`src/rtl/hpel_row_filter.sv`:
```
// Half-pel row interpolator: streams one pixel row through a 6-entry window and emits N-1 samples between neighbours.
// Optional macro HPEL_AVS_EN adds the AVS 4-tap filter, selected by mode latched at row start.

module hpel_row_filter (
  input  logic       clk,
  input  logic       rst,
  input  logic       in_valid,
  output logic       in_ready,
  input  logic [7:0] in_pix,
  input  logic       in_sol,
  input  logic       in_eol,
  input  logic       mode,
  output logic       out_valid,
  input  logic       out_ready,
  output logic [7:0] out_pix,
  output logic       out_eol
);

  localparam int unsigned PW   = 8;
  localparam int unsigned TAPS = 6;
  localparam int unsigned IW   = 16;
  localparam int unsigned CW   = 2;

  localparam logic [CW-1:0]        CNT_OUT = CW'(3);
  localparam logic signed [IW-1:0] K4      = IW'(4);
  localparam logic signed [IW-1:0] K5      = IW'(5);
  localparam logic signed [IW-1:0] K16     = IW'(16);
  localparam logic signed [IW-1:0] K20     = IW'(20);
  localparam logic signed [IW-1:0] PMAX    = IW'(255);

  typedef enum logic [1:0] {IDLE, RUN, FLUSH} state_t;

  state_t                  state_q, state_d;
  logic [TAPS-1:0][PW-1:0] win_q, win_d;
  logic [CW-1:0]           cnt_q, cnt_d;
  logic                    fl_q, fl_d;

  logic          out_free_c;
  logic          accept_c;
  logic          load_c;
  logic          shift_c;
  logic          last_c;
  logic          emit_c;
  logic [PW-1:0] shift_pix_c;
  logic [PW-1:0] res_c;

  logic signed [IW-1:0] ta_c, tb_c, tc_c, td_c, te_c, tf_c;
  logic signed [IW-1:0] sum_h_c, sh_h_c;

`ifdef HPEL_AVS_EN
  logic                 mode_q, mode_d;
  logic signed [IW-1:0] sum_a_c, sh_a_c;
`else
  logic unused_mode;
  assign unused_mode = mode;
`endif

  function automatic logic [PW-1:0] clip8(input logic signed [IW-1:0] v);
    if (v[IW-1])
      clip8 = '0;
    else if (v > PMAX)
      clip8 = '1;
    else
      clip8 = v[PW-1:0];
  endfunction

  assign out_free_c = !out_valid || out_ready;
  assign in_ready   = (state_q != FLUSH) && out_free_c;
  assign accept_c   = in_valid && in_ready;
  assign emit_c     = shift_c && (cnt_d == CNT_OUT);

  // Next-state, window shift and saturating shift count
  always_comb begin
    state_d     = state_q;
    win_d       = win_q;
    cnt_d       = cnt_q;
    fl_d        = fl_q;
    load_c      = 1'b0;
    shift_c     = 1'b0;
    last_c      = 1'b0;
    shift_pix_c = in_pix;
`ifdef HPEL_AVS_EN
    mode_d      = mode_q;
`endif
    unique case (state_q)
      IDLE: begin
        if (accept_c && in_sol) begin
          load_c  = 1'b1;
          state_d = in_eol ? FLUSH : RUN;
        end
      end
      RUN: begin
        if (accept_c) begin
          if (in_sol) load_c = 1'b1;
          else        shift_c = 1'b1;
          if (in_eol) state_d = FLUSH;
        end
      end
      FLUSH: begin
        if (out_free_c) begin
          shift_c     = 1'b1;
          shift_pix_c = win_q[TAPS-1];
          last_c      = fl_q;
          fl_d        = !fl_q;
          if (fl_q) state_d = IDLE;
        end
      end
      default: state_d = IDLE;
    endcase
    if (load_c) begin
      win_d = {TAPS{in_pix}};
      cnt_d = '0;
      fl_d  = 1'b0;
`ifdef HPEL_AVS_EN
      mode_d = mode;
`endif
    end
    if (shift_c) begin
      win_d = {shift_pix_c, win_q[TAPS-1:1]};
      cnt_d = (cnt_q == CNT_OUT) ? cnt_q : cnt_q + CW'(1);
    end
  end

  // Filter taps are taken from the post-shift window
  assign ta_c = $signed(IW'(win_d[0]));
  assign tb_c = $signed(IW'(win_d[1]));
  assign tc_c = $signed(IW'(win_d[2]));
  assign td_c = $signed(IW'(win_d[3]));
  assign te_c = $signed(IW'(win_d[4]));
  assign tf_c = $signed(IW'(win_d[5]));

  assign sum_h_c = (ta_c + tf_c) - K5 * (tb_c + te_c) + K20 * (tc_c + td_c) + K16;
  assign sh_h_c  = sum_h_c >>> 5;

`ifdef HPEL_AVS_EN
  assign sum_a_c = K5 * (tc_c + td_c) - (tb_c + te_c) + K4;
  assign sh_a_c  = sum_a_c >>> 3;
  assign res_c   = mode_q ? clip8(sh_a_c) : clip8(sh_h_c);
`else
  assign res_c   = clip8(sh_h_c);
`endif

  always_ff @(posedge clk) begin
    if (rst) begin
      state_q <= IDLE;
      win_q   <= '0;
      cnt_q   <= '0;
      fl_q    <= 1'b0;
`ifdef HPEL_AVS_EN
      mode_q  <= 1'b0;
`endif
    end else begin
      state_q <= state_d;
      win_q   <= win_d;
      cnt_q   <= cnt_d;
      fl_q    <= fl_d;
`ifdef HPEL_AVS_EN
      mode_q  <= mode_d;
`endif
    end
  end

  // Output register holds while the consumer stalls
  always_ff @(posedge clk) begin
    if (rst) begin
      out_valid <= 1'b0;
      out_pix   <= '0;
      out_eol   <= 1'b0;
    end else if (out_free_c) begin
      out_valid <= emit_c;
      out_eol   <= emit_c && last_c;
      if (emit_c) out_pix <= res_c;
    end
  end

endmodule

```
`config.mk`:
```
export PLATFORM = asap7
export DESIGN_NAME = hpel_row_filter
export DESIGN_NICKNAME = d
export VERILOG_FILES = /design/src/rtl/hpel_row_filter.sv
export SDC_FILE = /design/constraint.sdc
export NUM_CORES = 1
export LEC_CHECK = 0
export ABC_CLOCK_PERIOD_IN_PS = 1820
export BUFFER_PORTS_ARGS = -buffer_cell BUFx2_ASAP7_75t_R
export CAP_MARGIN = 20
export CORE_ASPECT_RATIO = 1.2
export CORE_UTILIZATION = 59
export CORNER = TC
export DETAILED_ROUTE_END_ITERATION = 8
export GPL_TIMING_DRIVEN = 0
export PLACE_DENSITY_LB_ADDON = 0.2
export SYNTH_ARGS = -nofsm -noshare
export SYNTH_HDL_FRONTEND = slang
export SYNTH_SLANG_ARGS = --single-unit
export TNS_END_PERCENT = 50
```
`constraint.sdc`:
```
# times in ps, capacitances in fF
create_clock -name clk -period 1820 [get_ports clk]
set_clock_uncertainty 20 [all_clocks]
set_input_delay 91 -clock clk [delete_from_list [all_inputs] [get_ports clk]]
set_output_delay 91 -clock clk [all_outputs]
set_load 2 [all_outputs]
```
`asap7_excerpts/config.mk`:
```
# From asap7/config.mk (excerpt)
# A value set with ?= is a default, which the design's own settings replace.
export DONT_USE_CELLS          = *x1p*_ASAP7* *xp*_ASAP7*
export DONT_USE_CELLS          += SDF* ICG*
export IO_PLACER_H             ?= M4
export IO_PLACER_V             ?= M5
export MIN_ROUTING_LAYER       ?= M2
export MIN_CLK_ROUTING_LAYER   ?= M4
export MAX_ROUTING_LAYER       ?= M7
```
`asap7_excerpts/tech.lef`:
```
# From asap7/lef/asap7_tech_1x_201209.lef (excerpt)
LAYER M1
  TYPE ROUTING ;
  DIRECTION VERTICAL ;
  PITCH 0.036 ;
  WIDTH 0.018 ;
END M1
LAYER M2
  TYPE ROUTING ;
  DIRECTION HORIZONTAL ;
  WIDTH 0.018 ;
  PITCH 0.045 0.036 ;
END M2
LAYER M3
  TYPE ROUTING ;
  DIRECTION VERTICAL ;
  PITCH 0.036 ;
  WIDTH 0.018 ;
END M3
LAYER M4
  TYPE ROUTING ;
  DIRECTION HORIZONTAL ;
  PITCH 0.048 ;
  WIDTH 0.024 ;
END M4
LAYER M5
  TYPE ROUTING ;
  DIRECTION VERTICAL ;
  PITCH 0.048 ;
  WIDTH 0.024 ;
END M5
LAYER M6
  TYPE ROUTING ;
  DIRECTION HORIZONTAL ;
  PITCH 0.064 ;
  WIDTH 0.032 ;
END M6
LAYER M7
  TYPE ROUTING ;
  DIRECTION VERTICAL ;
  PITCH 0.064 ;
  WIDTH 0.032 ;
  TYPE ROUTING ;
  DIRECTION VERTICAL ;
END M7
# From asap7/lef/asap7sc7p5t_28_R_1x_220121a.lef (excerpt)
SITE asap7sc7p5t
  CLASS CORE ;
  SIZE 0.054 BY 0.270 ;
END asap7sc7p5t
```
`asap7_excerpts/setRC.tcl`:
```
# From asap7/setRC.tcl (excerpt)
# Resistance in kohm and capacitance in fF, per um of wire. Final timing uses extracted values instead.
set_layer_rc -layer M2 -resistance 4.62311E-02 -capacitance 1.84542E-01
set_layer_rc -layer M3 -resistance 3.63251E-02 -capacitance 1.53955E-01
set_layer_rc -layer M4 -resistance 2.03083E-02 -capacitance 1.89434E-01
set_layer_rc -layer M5 -resistance 1.93005E-02 -capacitance 1.71593E-01
set_layer_rc -layer M6 -resistance 1.18619E-02 -capacitance 1.76146E-01
set_layer_rc -layer M7 -resistance 1.25311E-02 -capacitance 1.47030E-01
set_wire_rc -signal -resistance 3.23151E-02 -capacitance 1.73323E-01
set_wire_rc -clock -resistance 5.13971E-02 -capacitance 1.44549E-01
```
`asap7_excerpts/cells.lib`:
```
/* An excerpt, not the whole library; the values are those that the flow read. It holds, for a
   selection of cell families, the type with the most total area after synthesis of the first run.
   It also covers part of the worst setup path after synthesis of the first run. Delay tables are
   given for some arcs of that path, cut to the rows and columns near its slews and loads. Of an
   arc's conditions, only those that set its delay on the path are kept. The other tables are
   samples, cut to their first index points. Units and nominal conditions, the same in each file,
   are given once. Other cells, attributes and tables are omitted. */
/* asap7/lib/NLDM/asap7sc7p5t_AO_RVT_TT_nldm_211120.lib.gz */
library (asap7sc7p5t_AO_RVT_TT_nldm_211120) {
  delay_model : table_lookup;
  capacitive_load_unit (1,ff);
  leakage_power_unit : "1pW";
  time_unit : "1ps";
  voltage_unit : "1V";
  nom_temperature : 25;
  nom_voltage : 0.7;
  operating_conditions (PVT_0P7V_25C) {
    process : 1;
    temperature : 25;
    voltage : 0.7;
  }
  lu_table_template (delay_template_7x7_x1) {
    variable_1 : input_net_transition;
    variable_2 : total_output_net_capacitance;
  }
  cell (AO21x1_ASAP7_75t_R) {
    area : 0.08748;
    leakage_power () {
      value : 121.333;
    }
    pin (Y) {
      direction : output;
      function : "(A1 * A2) + (B)";
    }
    pin (A1) {
      direction : input;
      capacitance : 0.556025;
      rise_capacitance : 0.556025;
      fall_capacitance : 0.547479;
    }
    pin (A2) {
      direction : input;
      capacitance : 0.57002;
      rise_capacitance : 0.57002;
      fall_capacitance : 0.56961;
    }
    pin (B) {
      direction : input;
      capacitance : 0.570737;
      rise_capacitance : 0.56451;
      fall_capacitance : 0.570737;
    }
  }
  cell (AOI221x1_ASAP7_75t_R) {
    area : 0.20412;
    pin (Y) {
      direction : output;
      function : "(!A1 * !B1 * !C) + (!A1 * !B2 * !C) + (!A2 * !B1 * !C) + (!A2 * !B2 * !C)";
      timing () {
        related_pin : "A2";
        timing_sense : negative_unate;
        timing_type : combinational;
        when : "(A1 * !B1 * !B2 * !C)";
        cell_fall (delay_template_7x7_x1) {
          index_1 ("10, 20, 40");
          index_2 ("1.44, 2.88, 5.76, 11.52");
          values ( \
            "21.0322, 29.5401, 46.1086, 78.9995", \
            "23.3884, 31.8487, 48.5626, 81.3626", \
            "28.0131, 36.7472, 53.3576, 86.2412" \
          );
        }
      }
    }
    pin (A1) {
      direction : input;
      capacitance : 0.882277;
      rise_capacitance : 0.86557;
      fall_capacitance : 0.882277;
    }
    pin (A2) {
      direction : input;
      capacitance : 0.835462;
      rise_capacitance : 0.826787;
      fall_capacitance : 0.835462;
    }
    pin (B1) {
      direction : input;
      capacitance : 0.88196;
      rise_capacitance : 0.869518;
      fall_capacitance : 0.88196;
    }
    pin (B2) {
      direction : input;
      capacitance : 0.841105;
      rise_capacitance : 0.8349;
      fall_capacitance : 0.841105;
    }
    pin (C) {
      direction : input;
      capacitance : 0.869254;
      rise_capacitance : 0.869254;
      fall_capacitance : 0.868518;
    }
  }
}
/* asap7/lib/NLDM/asap7sc7p5t_INVBUF_RVT_TT_nldm_220122.lib.gz */
library (asap7sc7p5t_INVBUF_RVT_TT_nldm_211120) {
  lu_table_template (delay_template_7x7_x1) {
    variable_1 : input_net_transition;
    variable_2 : total_output_net_capacitance;
  }
  cell (BUFx2_ASAP7_75t_R) {
    area : 0.0729;
    pin (Y) {
      direction : output;
      function : "A";
      timing () {
        related_pin : "A";
        timing_sense : positive_unate;
        timing_type : combinational;
        cell_fall (delay_template_7x7_x1) {
          index_1 ("5, 10, 20, 40, 80");
          index_2 ("1.44, 2.88, 5.76, 11.52");
          values ( \
            "18.469, 21.5177, 26.7805, 36.4587", \
            "20.1543, 23.2247, 28.4881, 38.1668", \
            "23.8343, 26.8191, 32.0155, 41.7962", \
            "30.2713, 33.4216, 38.7057, 48.4234", \
            "39.1506, 42.5447, 48.1008, 57.9234" \
          );
        }
      }
    }
    pin (A) {
      direction : input;
      capacitance : 0.534279;
      rise_capacitance : 0.534279;
      fall_capacitance : 0.53423;
    }
  }
}
/* asap7/lib/NLDM/asap7sc7p5t_OA_RVT_TT_nldm_211120.lib.gz */
library (asap7sc7p5t_OA_RVT_TT_nldm_211120) {
  cell (OA211x2_ASAP7_75t_R) {
    area : 0.11664;
    leakage_power () {
      value : 158.446;
    }
    pin (Y) {
      direction : output;
      function : "(A1 * B * C) + (A2 * B * C)";
    }
    pin (A1) {
      direction : input;
      capacitance : 0.488092;
      rise_capacitance : 0.483123;
      fall_capacitance : 0.488092;
    }
    pin (A2) {
      direction : input;
      capacitance : 0.516908;
      rise_capacitance : 0.516651;
      fall_capacitance : 0.516908;
    }
    pin (B) {
      direction : input;
      capacitance : 0.393812;
      rise_capacitance : 0.393812;
      fall_capacitance : 0.387549;
    }
    pin (C) {
      direction : input;
      capacitance : 0.404454;
      rise_capacitance : 0.404454;
      fall_capacitance : 0.395856;
    }
  }
}
/* asap7/lib/NLDM/asap7sc7p5t_SEQ_RVT_TT_nldm_220123.lib */
library (asap7sc7p5t_SEQ_RVT_TT_nldm_220123) {
  power_lut_template (passive_power_template_7x1) {
    variable_1 : input_transition_time;
  }
  cell (DFFHQNx1_ASAP7_75t_R) {
    area : 0.2916;
    leakage_power () {
      value : 229.737;
    }
    pin (QN) {
      direction : output;
      function : "IQN";
    }
    pin (CLK) {
      direction : input;
      capacitance : 0.474736;
      rise_capacitance : 0.474467;
      fall_capacitance : 0.474736;
      internal_power () {
        when : "(!D * !QN)";
        fall_power (passive_power_template_7x1) {
          index_1 ("5, 10, 20");
          values ( \
            "0.573837, 0.570405, 0.564506" \
          );
        }
      }
    }
    pin (D) {
      direction : input;
      capacitance : 0.558822;
      rise_capacitance : 0.558822;
      fall_capacitance : 0.555706;
    }
    ff (IQN,IQNN) {
      clocked_on : "CLK";
      next_state : "!D";
    }
  }
}
/* asap7/lib/NLDM/asap7sc7p5t_SIMPLE_RVT_TT_nldm_211120.lib.gz */
library (asap7sc7p5t_SIMPLE_RVT_TT_nldm_211120) {
  lu_table_template (delay_template_7x7_x1) {
    variable_1 : input_net_transition;
    variable_2 : total_output_net_capacitance;
  }
  power_lut_template (power_template_7x7_x1) {
    variable_1 : input_transition_time;
    variable_2 : total_output_net_capacitance;
  }
  cell (FAx1_ASAP7_75t_R) {
    area : 0.20412;
    leakage_power () {
      value : 212.189;
    }
    pin (CON) {
      direction : output;
      function : "(!A * !B) + (!A * !CI) + (!B * !CI)";
      timing () {
        related_pin : "B";
        timing_sense : negative_unate;
        timing_type : combinational;
        when : "(!A * CI)";
        cell_rise (delay_template_7x7_x1) {
          index_1 ("20, 40");
          index_2 ("1.44, 2.88, 5.76");
          values ( \
            "31.0582, 42.4856, 65.0766", \
            "37.3889, 48.8179, 71.462" \
          );
        }
      }
      internal_power () {
        related_pin : "CI";
        when : "(!A * B)";
        rise_power (power_template_7x7_x1) {
          index_1 ("5, 10, 20");
          index_2 ("0.72, 1.44");
          values ( \
            "0.210659, 0.211477", \
            "0.209169, 0.209889", \
            "0.204622, 0.206806" \
          );
        }
      }
    }
    pin (SN) {
      direction : output;
      function : "(A * B * !CI) + (A * !B * CI) + (!A * B * CI) + (!A * !B * !CI)";
    }
    pin (A) {
      direction : input;
      capacitance : 1.82696;
      rise_capacitance : 1.82329;
      fall_capacitance : 1.82696;
    }
    pin (B) {
      direction : input;
      capacitance : 1.99671;
      rise_capacitance : 1.99586;
      fall_capacitance : 1.99671;
    }
    pin (CI) {
      direction : input;
      capacitance : 1.49446;
      rise_capacitance : 1.4923;
      fall_capacitance : 1.49446;
    }
  }
  cell (NAND3x1_ASAP7_75t_R) {
    area : 0.16038;
    pin (Y) {
      direction : output;
      function : "(!A) + (!B) + (!C)";
      timing () {
        related_pin : "A";
        timing_sense : negative_unate;
        timing_type : combinational;
        cell_rise (delay_template_7x7_x1) {
          index_1 ("40, 80, 160");
          index_2 ("1.44, 2.88, 5.76");
          values ( \
            "24.0707, 31.2752, 42.906", \
            "32.7135, 42.4809, 57.1738", \
            "45.3909, 58.5854, 78.8915" \
          );
        }
      }
    }
    pin (A) {
      direction : input;
      capacitance : 1.29358;
      rise_capacitance : 1.29249;
      fall_capacitance : 1.29358;
    }
    pin (B) {
      direction : input;
      capacitance : 1.26033;
      rise_capacitance : 1.26033;
      fall_capacitance : 1.20717;
    }
    pin (C) {
      direction : input;
      capacitance : 1.208;
      rise_capacitance : 1.208;
      fall_capacitance : 1.14982;
    }
  }
  cell (NOR2x1_ASAP7_75t_R) {
    area : 0.08748;
    pin (Y) {
      direction : output;
      function : "(!A * !B)";
      timing () {
        related_pin : "B";
        timing_sense : negative_unate;
        timing_type : combinational;
        cell_rise (delay_template_7x7_x1) {
          index_1 ("5, 10, 20");
          index_2 ("1.44, 2.88");
          values ( \
            "11.1629, 16.8677", \
            "12.7294, 18.3724", \
            "15.8252, 21.623" \
          );
        }
      }
    }
    pin (A) {
      direction : input;
      capacitance : 1.00136;
      rise_capacitance : 0.963743;
      fall_capacitance : 1.00136;
    }
    pin (B) {
      direction : input;
      capacitance : 1.01718;
      rise_capacitance : 1.01718;
      fall_capacitance : 1.01471;
    }
  }
  cell (XNOR2x2_ASAP7_75t_R) {
    area : 0.16038;
    leakage_power () {
      value : 236.537;
    }
    pin (Y) {
      direction : output;
      function : "(A * B) + (!A * !B)";
    }
    pin (A) {
      direction : input;
      capacitance : 0.972655;
      rise_capacitance : 0.968393;
      fall_capacitance : 0.972655;
    }
    pin (B) {
      direction : input;
      capacitance : 0.940348;
      rise_capacitance : 0.940348;
      fall_capacitance : 0.83577;
    }
  }
}
```
# Use of the excerpt's cells after synthesis of the first run
[synth_cell_usage]
columns = ["cell", "count", "area_um2"]
rows = [
  ["DFFHQNx1", 63, 18.371],
  ["FAx1", 32, 6.532],
  ["XNOR2x2", 37, 5.934],
  ["OA211x2", 39, 4.549],
  ["AO21x1", 47, 4.112],
  ["NOR2x1", 44, 3.849],
  ["BUFx2", 40, 2.916],
  ["AOI221x1", 8, 1.633],
  ["NAND3x1", 10, 1.604],
  ["other types (34)", 421, 43.069],
  ["all cells", 741, 92.568],
]

# Worst setup path after synthesis of the first run, arc by arc
# No wires, ideal clock.
[synth_path_start]
path_kind = "input -> register"
port_arrival_ps = 91.0
[synth_path_arcs]
columns = ["cell", "pins", "edge_in_out", "in_slew_ps", "fanout", "output_load_fF", "cell_delay_ps", "t_out_ps"]
rows = [
  ["BUFx2", "A to Y", "fall to fall", 0.0, 7, 4.59, 22.9, 113.9],
  ["NOR2x1", "B to Y", "fall to rise", 19.9, 2, 1.53, 16.1, 130.1],
  ["AO22x1", "B2 to Y", "rise to rise", 22.4, 6, 2.81, 35.3, 165.4],
  ["BUFx2", "A to Y", "rise to rise", 30.5, 10, 5.23, 33.3, 198.8],
  ["NAND2x1", "B to Y", "rise to fall", 27.0, 2, 1.01, 12.5, 211.2],
  ["BUFx2", "A to Y", "fall to fall", 14.3, 10, 7.05, 32.2, 243.4],
  ["BUFx2", "A to Y", "fall to fall", 27.9, 10, 4.31, 32.0, 275.4],
  ["BUFx2", "A to Y", "fall to fall", 19.3, 10, 4.58, 29.6, 305.0],
  ["OA211x2", "C to Y", "fall to fall", 19.9, 1, 0.57, 39.6, 344.7],
  ["AO21x1", "B to Y", "fall to fall", 12.6, 2, 3.01, 31.5, 376.1],
  ["FAx1", "B to CON", "fall to rise", 24.7, 1, 1.49, 33.0, 409.1],
  ["FAx1", "CI to CON", "rise to fall", 47.0, 1, 1.49, 31.6, 440.7],
  ["(+10 left out)", "-", "-", "-", "-", "-", "-", "-"],
  ["FAx1", "CI to SN", "fall to fall", 45.1, 4, 3.64, 104.2, 892.9],
  ["NAND3x1", "A to Y", "fall to rise", 80.9, 2, 2.01, 36.7, 929.6],
  ["FAx1", "CI to CON", "rise to fall", 39.8, 3, 2.01, 33.0, 962.6],
  ["FAx1", "CON to SN", "fall to rise", 42.1, 1, 0.53, 20.6, 983.2],
  ["BUFx2", "A to Y", "rise to rise", 34.5, 6, 5.34, 34.7, 1017.9],
  ["NAND2x1", "A to Y", "rise to fall", 27.5, 1, 0.87, 12.2, 1030.1],
  ["AOI221x1", "C to Y", "fall to rise", 11.4, 1, 0.56, 13.4, 1043.5],
  ["AO21x1", "B to Y", "rise to rise", 20.7, 3, 3.01, 28.1, 1071.6],
  ["AO32x1", "B2 to Y", "rise to rise", 30.2, 1, 0.83, 28.7, 1100.3],
  ["AOI221x1", "A2 to Y", "rise to fall", 15.1, 8, 4.18, 38.2, 1138.5],
  ["OA211x2", "C to Y", "fall to fall", 64.8, 1, 1.11, 57.7, 1196.2],
  ["OAI22x1", "B2 to Y", "fall to rise", 15.3, 1, 0.56, 14.7, 1210.9],
]
[synth_path_end]
arrival_time_ps = 1210.9
required_time_ps = 1780.5
setup_slack_ps = 569.7

==> results_dict.tcl, run 1 <==
set metrics [dict create \
    wl_per_cell_um 2.43 \
    track_usage_pct 12.4 \
    fill_cells 799 \
    yosysWarnings 1 \
    rsz0062_at_grt "false" \
    hold_path_class "in -> reg" \
    insertion_delay_ps 64 \
    core_um2 154 \
    fin_crit_ps 1372 \
    clockRootBuffer "BUFx4" \
    cts-resized-gates 0 \
    hold_slack_ps 31.1 \
    nets 822 \
    crit_fanout 10 \
    yosysSeqAreaShare_pct 19.8 \
    crit_required_ps 1849 \
    drt-initial-drc-count 222 \
    ant_nets 0 \
    drv_cap 0 \
    worst-setup-path-type "reg -> reg" \
    synth_top_area_cell "DFFHQNx1" \
    hold_violations 0 \
    syn_nets 788 \
    synthTopCellsByArea "DFFHQNx1, FAx1, XNOR2x2" \
    worstSetupStartpointType "flop" \
    fmax_mhz 729 \
    wirelength_um 2130 \
    post_drt_via_cell_ratio 8.10 \
    slew_viol_final 0 \
    yosys_register_bits 63 \
    syn_area_per_cell_um2 0.125 \
    htree_levels 3 \
    gp_congestion 0.625 \
    grt_pass1_wl_um 3300 \
    holdBufCountCts 0 \
    dieArea_um2 211 \
    period_share_pct 75.4 \
    drc 0 \
    crit_slowest_cell "FAx1" \
    io_buffers 23 \
    numCtsBuffers 9 \
    antenna_cells 0 \
    slew_headroom_pct 51.3 \
    gr-total-overflow 0 \
    postCtsSetupRepairBufs 0 \
    dr.pass1.iters 4 \
    syn_area_um2 92.6 \
    drive_above_1_share_pct 35.4 \
    wl_m3_um 1210 \
    cts_tree "done" \
    worst_pin_slew_ps 156 \
    async_flop_share_pct 0 \
    crit_path_frequent_cell "FAx1" \
    area_growth_syn_to_layout_pct 7.59 \
    setup_viol 0 \
    ios 26 \
    path_clk_slew_ps 24 \
    synthFlopType "DFFHQNx1" \
    yosys.area.top_type_share_pct 19.8 \
    num_vias 7124 \
    setup_tns_ps 0 \
    outcome "finished clean" \
    grt_max_degree 12 \
    clockBufferDepth 2 \
    dpl.hpwl_um 1730 \
    ys_types 43 \
    die_y_um 15.7 \
    row_count 50 \
    setup.worst_path.end_class "flop" \
    die_x_um 13.4 \
    dr_wl_m4_um 154 \
    max_stage_delay_ps 127 \
    drt-m2-wl_um 698 \
    grt_pass1_vias 6544 \
    arrival_ps 1401 \
    synthCells 741 \
    cts.sinks 63 \
    floorplan.initialDensity_pct 60.2 \
]
-- sequential cells by signal, summed over array words and instances (netlist names) --
name	flops
out_pix	8
fl_q	1
out_valid	1
state_q	2
out_eol	1
cnt_q	2
win_q	48
-- through the flow --
stage	instances	utilization [%]	area [um2]	setup slack, ps
after floorplan	741	-	92.6	570
after global placement	864	63.2	97.2	435
after detailed placement	864	63.2	97.2	419
after CTS	879	64.7	99.6	457
after global routing	879	64.7	99.6	392
final	879	64.7	99.6	448
-- cells by family after synthesis --
| kind of cell | count (synthesis) | share of synthesized area [%] |
|---|---|---|
| compound gates | 232 | 31.8 |
| buf+inv | 118 | 7.26 |
| flops | 63 | 19.8 |
| xor+xnor | 52 | 9.03 |
| fa+ha+maj | 44 | 8.76 |
| simple gates | 232 | 23.3 |
-- layout make-up --
cell class	count	area, um2	area share (%)
plain buffers	45	3.53	3.54
clock buffers	14	2.32	2.33
clock inverters	1	0.117	0.117
inverters	73	3.19	3.21
multi-input cells	560	67.5	67.7
flip-flops and latches	63	18.4	18.4
well taps	100	2.92	2.93
repair buffers	23	1.68	1.68
-- synth_stat cells (10+ instances only) --
cell type,instances
MAJx2,12
DFFHQNx1,63
NAND3x1,10
AOI21x1,31
OAI22x1,10
AO221x1,20
AND3x1,35
AND4x1,10
NOR2x1,44
OR2x2,11
BUFx2,40
INVx1,73
AOI211x1,13
OA211x2,39
FAx1,32
NAND2x1,38
XOR2x2,14
OR3x1,25
AO21x1,47
OA21x2,16
AND2x2,46
XNOR2x2,37
-- final timing paths --
check	end	startpoint	slack [ps]	cells after the start
worst max-delay path	out_pix[7]	state_q[1]	448	33
worst min-delay path	state_q[0]	in_eol	31	3
worst max register to register	out_pix[7]	state_q[1]	448	33
worst min register to register	out_pix[6]	out_pix[6]	32	1
-- worst max-delay path, delay by kind of cell (launching register included) --
family / cells / cell delay (ps)
XOR/XNOR: 1 / 54
AND/OR/NAND/NOR: 4 / 101
flip-flops: 1 / 57
AO/OA/AOI/OAI: 9 / 316
buffers and inverters: 9 / 269
adder cells (fa/ha/maj): 10 / 531
-- routing by layer --
metal	track usage, %	vias up	share of wire [%]
M7	0	-	0
M6	0	0	0
M5	3.67	0	3.5
M4	1.80	59	7.2
M3	28.9	413	57
M2	24.9	4013	33
M1	-	2639	-
-- cells in the final DEF (no fill, tap or decap), types with 3 or more instances in the layout --
master and count:
AO211x2 6, AO221x1 20, MAJx2 12, OA21x2 16, AOI21x1 31, FAx1 32
XNOR2x2 37, OR4x1 7, DFFHQNx1 63, NAND3x1 10, OR3x1 25, XOR2x2 14
AND2x2 46, AO21x1 47, AOI221x1 8, OAI22x1 10, NAND2x1 38, INVx1 73
OAI21x1 9, BUFx4 9, BUFx2 63, BUFx6f 3, OA211x2 39, AOI211x1 13
AOI22x1 6, AND3x1 35, AO32x1 9, OR2x2 11, NOR2x1 44, AND4x1 10
AO22x1 9
Power of run 1 is left out: the tool's default activity adds up to more than one toggle a clock period on the data nets, which glitch-free logic cannot reach.
==> run 2: changes to the inputs <==
Settings changed: ABC_CLOCK_PERIOD_IN_PS 1820 to 1140, CORE_UTILIZATION 59 to 57.
Clock period 1820 ps to 1140 ps, I/O delays scaled along.
==> run 2 against run 1 <==
Against the previous run: core utilization grew 1.9 points; setup slack worse by 420 ps; sequential share of layout area shrank 1.1 points; non-clock buffer count grew 57; final cell count up 6.8%; register-to-register slack worse by 420 ps; clock-buffer cell count down 1; critical path depth is 4 higher; via count is 3.8% higher; fmax increased by 23%.
==> results_dict.tcl, run 2 (same netlist as run 1, synthesis figures left out) <==
set metrics [dict create \
    outcome "finished clean" \
    crit_fanout 8 \
    layout_commonest_cell "INVx1" \
    regMostFlops "win_q" \
    setup.worst_path.end_class "flop" \
    htree_levels 3 \
    dieArea_um2 218 \
    slew_viol_final 0 \
    worst-setup-path-type "reg -> reg" \
    insertion_delay_ps 65 \
    drc 0 \
    io_buffers 23 \
    crit_slowest_cell "DFFHQNx1" \
    floorplan.initialDensity_pct 58.2 \
    final_area_um2 106 \
    max_stage_delay_ps 56 \
    drive_above_1_share_pct 41.3 \
    cts_tree "done" \
    setup_viol 0 \
    dr_wl_m4_um 177 \
    grt_pass1_wl_um 3410 \
    reg_top3 "win_q x48, out_pix x8" \
    arrival_ps 1150 \
    drt-initial-drc-count 210 \
    hold_violations 0 \
    worst_pin_slew_ps 144 \
    cts.sinks 63 \
    track_usage_pct 12.4 \
    row_count 51 \
    core_um2 159 \
    fin_crit_ps 1112 \
    drt-m2-wl_um 700 \
    fmax_mhz 900 \
    dpl.hpwl_um 1730 \
    num_vias 7394 \
    slew_headroom_pct 55.0 \
    ios 26 \
    wl_per_cell_um 2.38 \
    rsz0062_at_grt "true" \
    numCtsBuffers 9 \
    die_y_um 16.0 \
    grt_max_degree 20 \
    worstSetupStartpointType "flop" \
    final_cell_mix "INVx1, DFFHQNx1, BUFx3, BUFx2" \
    dpl-instance-area_um2 97.8 \
    largest_reg_flops 48 \
    wl_m3_um 1300 \
    hold_path_class "in -> reg" \
    placed_cells 866 \
    period_share_pct 97.5 \
    wirelength_um 2240 \
    post_drt_via_cell_ratio 7.87 \
    gp_congestion 0.632 \
    grt_pass1_vias 6757 \
    ant_nets 0 \
    fin_cells 939 \
    die_x_um 13.6 \
    antenna_cells 0 \
    hold_slack_ps 12.8 \
    crit_path_frequent_cell "INVx1" \
    dr.pass1.iters 4 \
    gr-total-overflow 0 \
    drv_cap 0 \
    nets 879 \
    crit_required_ps 1178 \
    path_clk_slew_ps 25 \
    clockRootBuffer "BUFx4" \
    area_growth_syn_to_layout_pct 14.6 \
    setup_tns_ps 0 \
    clockBufferDepth 2 \
]
[run 2: what timing repair did]
action,CTS,global route
gates cloned,0,1
hold endpoints to repair,1,1
pin swaps,21,39
gates resized for setup,5,15
setup buffers,31,27
endpoints found under the setup margin,8,8
hold buffers,1,1
[run 2: final cells by class]
class	instances	area, um2
plain buffers	41	3.81
well taps	102	2.97
fillers	851	53.1
repair buffers	84	7.17
clock buffers	13	1.88
flip-flops and latches	63	18.4
multi-input cells	560	68.1
inverters	73	3.24
clock inverters	3	0.525
[run 2: path summary, 6_finish.rpt]
path / startpoint / cells past startpoint / endpoint / slack [ps]
worst max-delay path: state_q[1] / 37 / out_pix[3] / 28
worst min-delay path: in_eol / 4 / state_q[0] / 13
worst max register to register: state_q[1] / 37 / out_pix[3] / 28
worst min register to register: out_pix[1] / 1 / out_pix[1] / 32
[run 2: routing by layer]
layer  vias to the layer above  track usage, %  part of all wire (%)
M5                           0            2.96                   2.5
M1                        2753               -                     -
M2                        4124            25.0                    31
M3                         458            29.1                    58
M6                           0               0                     0
M7                           -               0                     0
M4                          59            1.86                   7.9
[run 2: through the flow]
step | util, % | setup WS (ps)
after floorplan | - | -29.8
after global placement | 61.5 | -165
after detailed placement | 61.5 | -175
after CTS | 64.8 | 2.98
after global routing | 66.6 | -7.76
final | 66.6 | 28.4
[run 2: worst max-delay path: cells and delay by family, from the launching register on]
family	cells	cell delay, ps
AND/OR/NAND/NOR	6	114
flip-flops	1	56
AO/OA/AOI/OAI	8	255
buffers and inverters	11	211
XOR/XNOR	4	151
adder cells (fa/ha/maj)	8	290
Power of run 2 is left out for the same reason.
==> run 3: changes to the inputs <==
==> constraint.sdc (replaced) <==
# times in ps, capacitances in fF
create_clock -name clk -period 1140 [get_ports clk]
set_clock_uncertainty 20 [all_clocks]
set_input_delay 171 -clock clk [delete_from_list [all_inputs] [get_ports clk]]
set_output_delay 171 -clock clk [all_outputs]
set_load 2 [all_outputs]
==> run 3 against run 2 <==
Against the previous run: the run now ends with negative setup slack unresolved; flip-flop and latch count did not move; die area unchanged; worst hold slack improved by 19 ps; first-iteration DRC count shrank 25%; fmax down 2.9%; non-clock buffer count rose by 12; design area rose by 2.0%; sequential share of layout area shrank 0.34 points; critical path type is now in -> reg; critical endpoint unchanged; largest cell class unchanged.
==> results_dict.tcl, run 3 (same netlist as run 1, synthesis figures left out) <==
set metrics [dict create \
    drive_above_1_share_pct 42.9 \
    multi_input_comb_area_um2 68.4 \
    arrival_ps 1182 \
    final_cell_mix "BUFx3, INVx1, DFFHQNx1, BUFx2" \
    ios 26 \
    crit_fanout 10 \
    grt_pass1_wl_um 3420 \
    num_vias 7443 \
    dr.pass1.iters 4 \
    drt-initial-drc-count 158 \
    fin_cells 951 \
    holdBufCountCts 0 \
    setup.worst_path.end_class "flop" \
    dpl.hpwl_um 1740 \
    hold_violations 0 \
    clockBufferDepth 2 \
    violations "negative setup slack" \
    wirelength_um 2270 \
    regMostFlops "win_q" \
    drv_cap 0 \
    fin_crit_ps 1145 \
    dr_wl_m4_um 201 \
    core_um2 159 \
    htree_levels 3 \
    dieArea_um2 218 \
    post_drt_via_cell_ratio 7.83 \
    track_usage_pct 12.5 \
    fin_ws_ps -4.87 \
    setup_tns_ps -7.28 \
    hold_path_class "reg -> reg" \
    regArea_um2 18.4 \
    largest_reg_flops 48 \
    drt-m2-wl_um 697 \
    ant_nets 0 \
    gp_congestion 0.616 \
    max_stage_delay_ps 49 \
    wl_m3_um 1290 \
    wl_per_cell_um 2.39 \
    cts_tree "done" \
    drc 0 \
    io_buffers 23 \
    dpl-instance-area_um2 97.8 \
    die_y_um 16.0 \
    nets 891 \
    numCtsBuffers 9 \
    outcome "complete, but fails checks" \
    period_share_pct 100 \
    worst_pin_slew_ps 144 \
    placed_cells 866 \
    worstSetupStartpointType "input port" \
    crit_slowest_cell "FAx1" \
    cts.sinks 63 \
    row_count 51 \
    grt_pass1_vias 6889 \
    crit_required_ps 1177 \
    insertion_delay_ps 65 \
    antenna_cells 0 \
    slew_headroom_pct 54.9 \
    clockRootBuffer "BUFx4" \
    fill_cells 837 \
    worst-setup-path-type "in -> reg" \
    final_area_um2 108 \
    grt_max_degree 20 \
    slew_viol_final 0 \
    die_x_um 13.6 \
    reg_top3 "win_q x48, out_pix x8" \
    rsz0062_at_grt "true" \
    fmax_mhz 873 \
    layout_commonest_cell "BUFx3" \
    path_clk_slew_ps 24 \
    area_growth_syn_to_layout_pct 16.8 \
    floorplan.initialDensity_pct 58.2 \
    gr-total-overflow 0 \
    setup_viol 2 \
]
[run 3: cell types whose count changed in the layout (fill, tap and decap cells not counted), sizes merged]
| cell | delta |
|---|---|
| BUF | +12 |
| INV | +1 |
| CKINVDC | -1 |
[run 3: final timing paths]
check                           startpoint         end  slack, ps  cells past startpoint
worst min register to register  out_pix[6]  out_pix[6]         32                      1
worst max register to register  state_q[0]  out_pix[3]         33                     37
worst max-delay path             out_ready  out_pix[3]         -5                     37
worst min-delay path            out_pix[6]  out_pix[6]         32                      1
[run 3: layout make-up]
type                       instances  area share (%)
multi-input combinational        560            63.2
sequential                        63            17.0
timing repair buffer              96            7.93
buffer                            41            4.27
inverter                          73            3.02
tap                              102            2.75
clock buffer                      13            1.62
clock inverter                     3           0.229
[run 3: layer usage]
metal | global-route usage, % | share of wire, %
M7 | 0 | 0.088
M6 | 0 | 0
M5 | 3.78 | 3.6
M4 | 2.31 | 8.8
M3 | 29.0 | 57
M2 | 24.7 | 31
[run 3: critical path, delay by kind of cell]
kind                     cells  cell delay (ps)
adder cells (fa/ha/maj)      8              284
AO/OA/AOI/OAI                9              269
buffers and inverters       12              261
AND/OR/NAND/NOR              6              114
XOR/XNOR                     2               73
[run 3: metrics by stage]
stage	hold slack, ps	utilization [%]	setup slack, ps
finish	32.1	68.0	-4.87
global route	33.6	68.0	-39.9
CTS	32.2	65.6	1.05
detailed placement	32.3	61.5	-295
global placement	31.7	61.5	-277
floorplan	30.7	-	-136
[run 3: what timing repair did]
item,in CTS,in global routing
endpoints found under the setup margin,8,8
gates resized for setup,23,24
hold endpoints to repair,0,0
cloned,0,1
setup buffers,45,27
pin swaps,43,41
Power of run 3 is left out for the same reason.
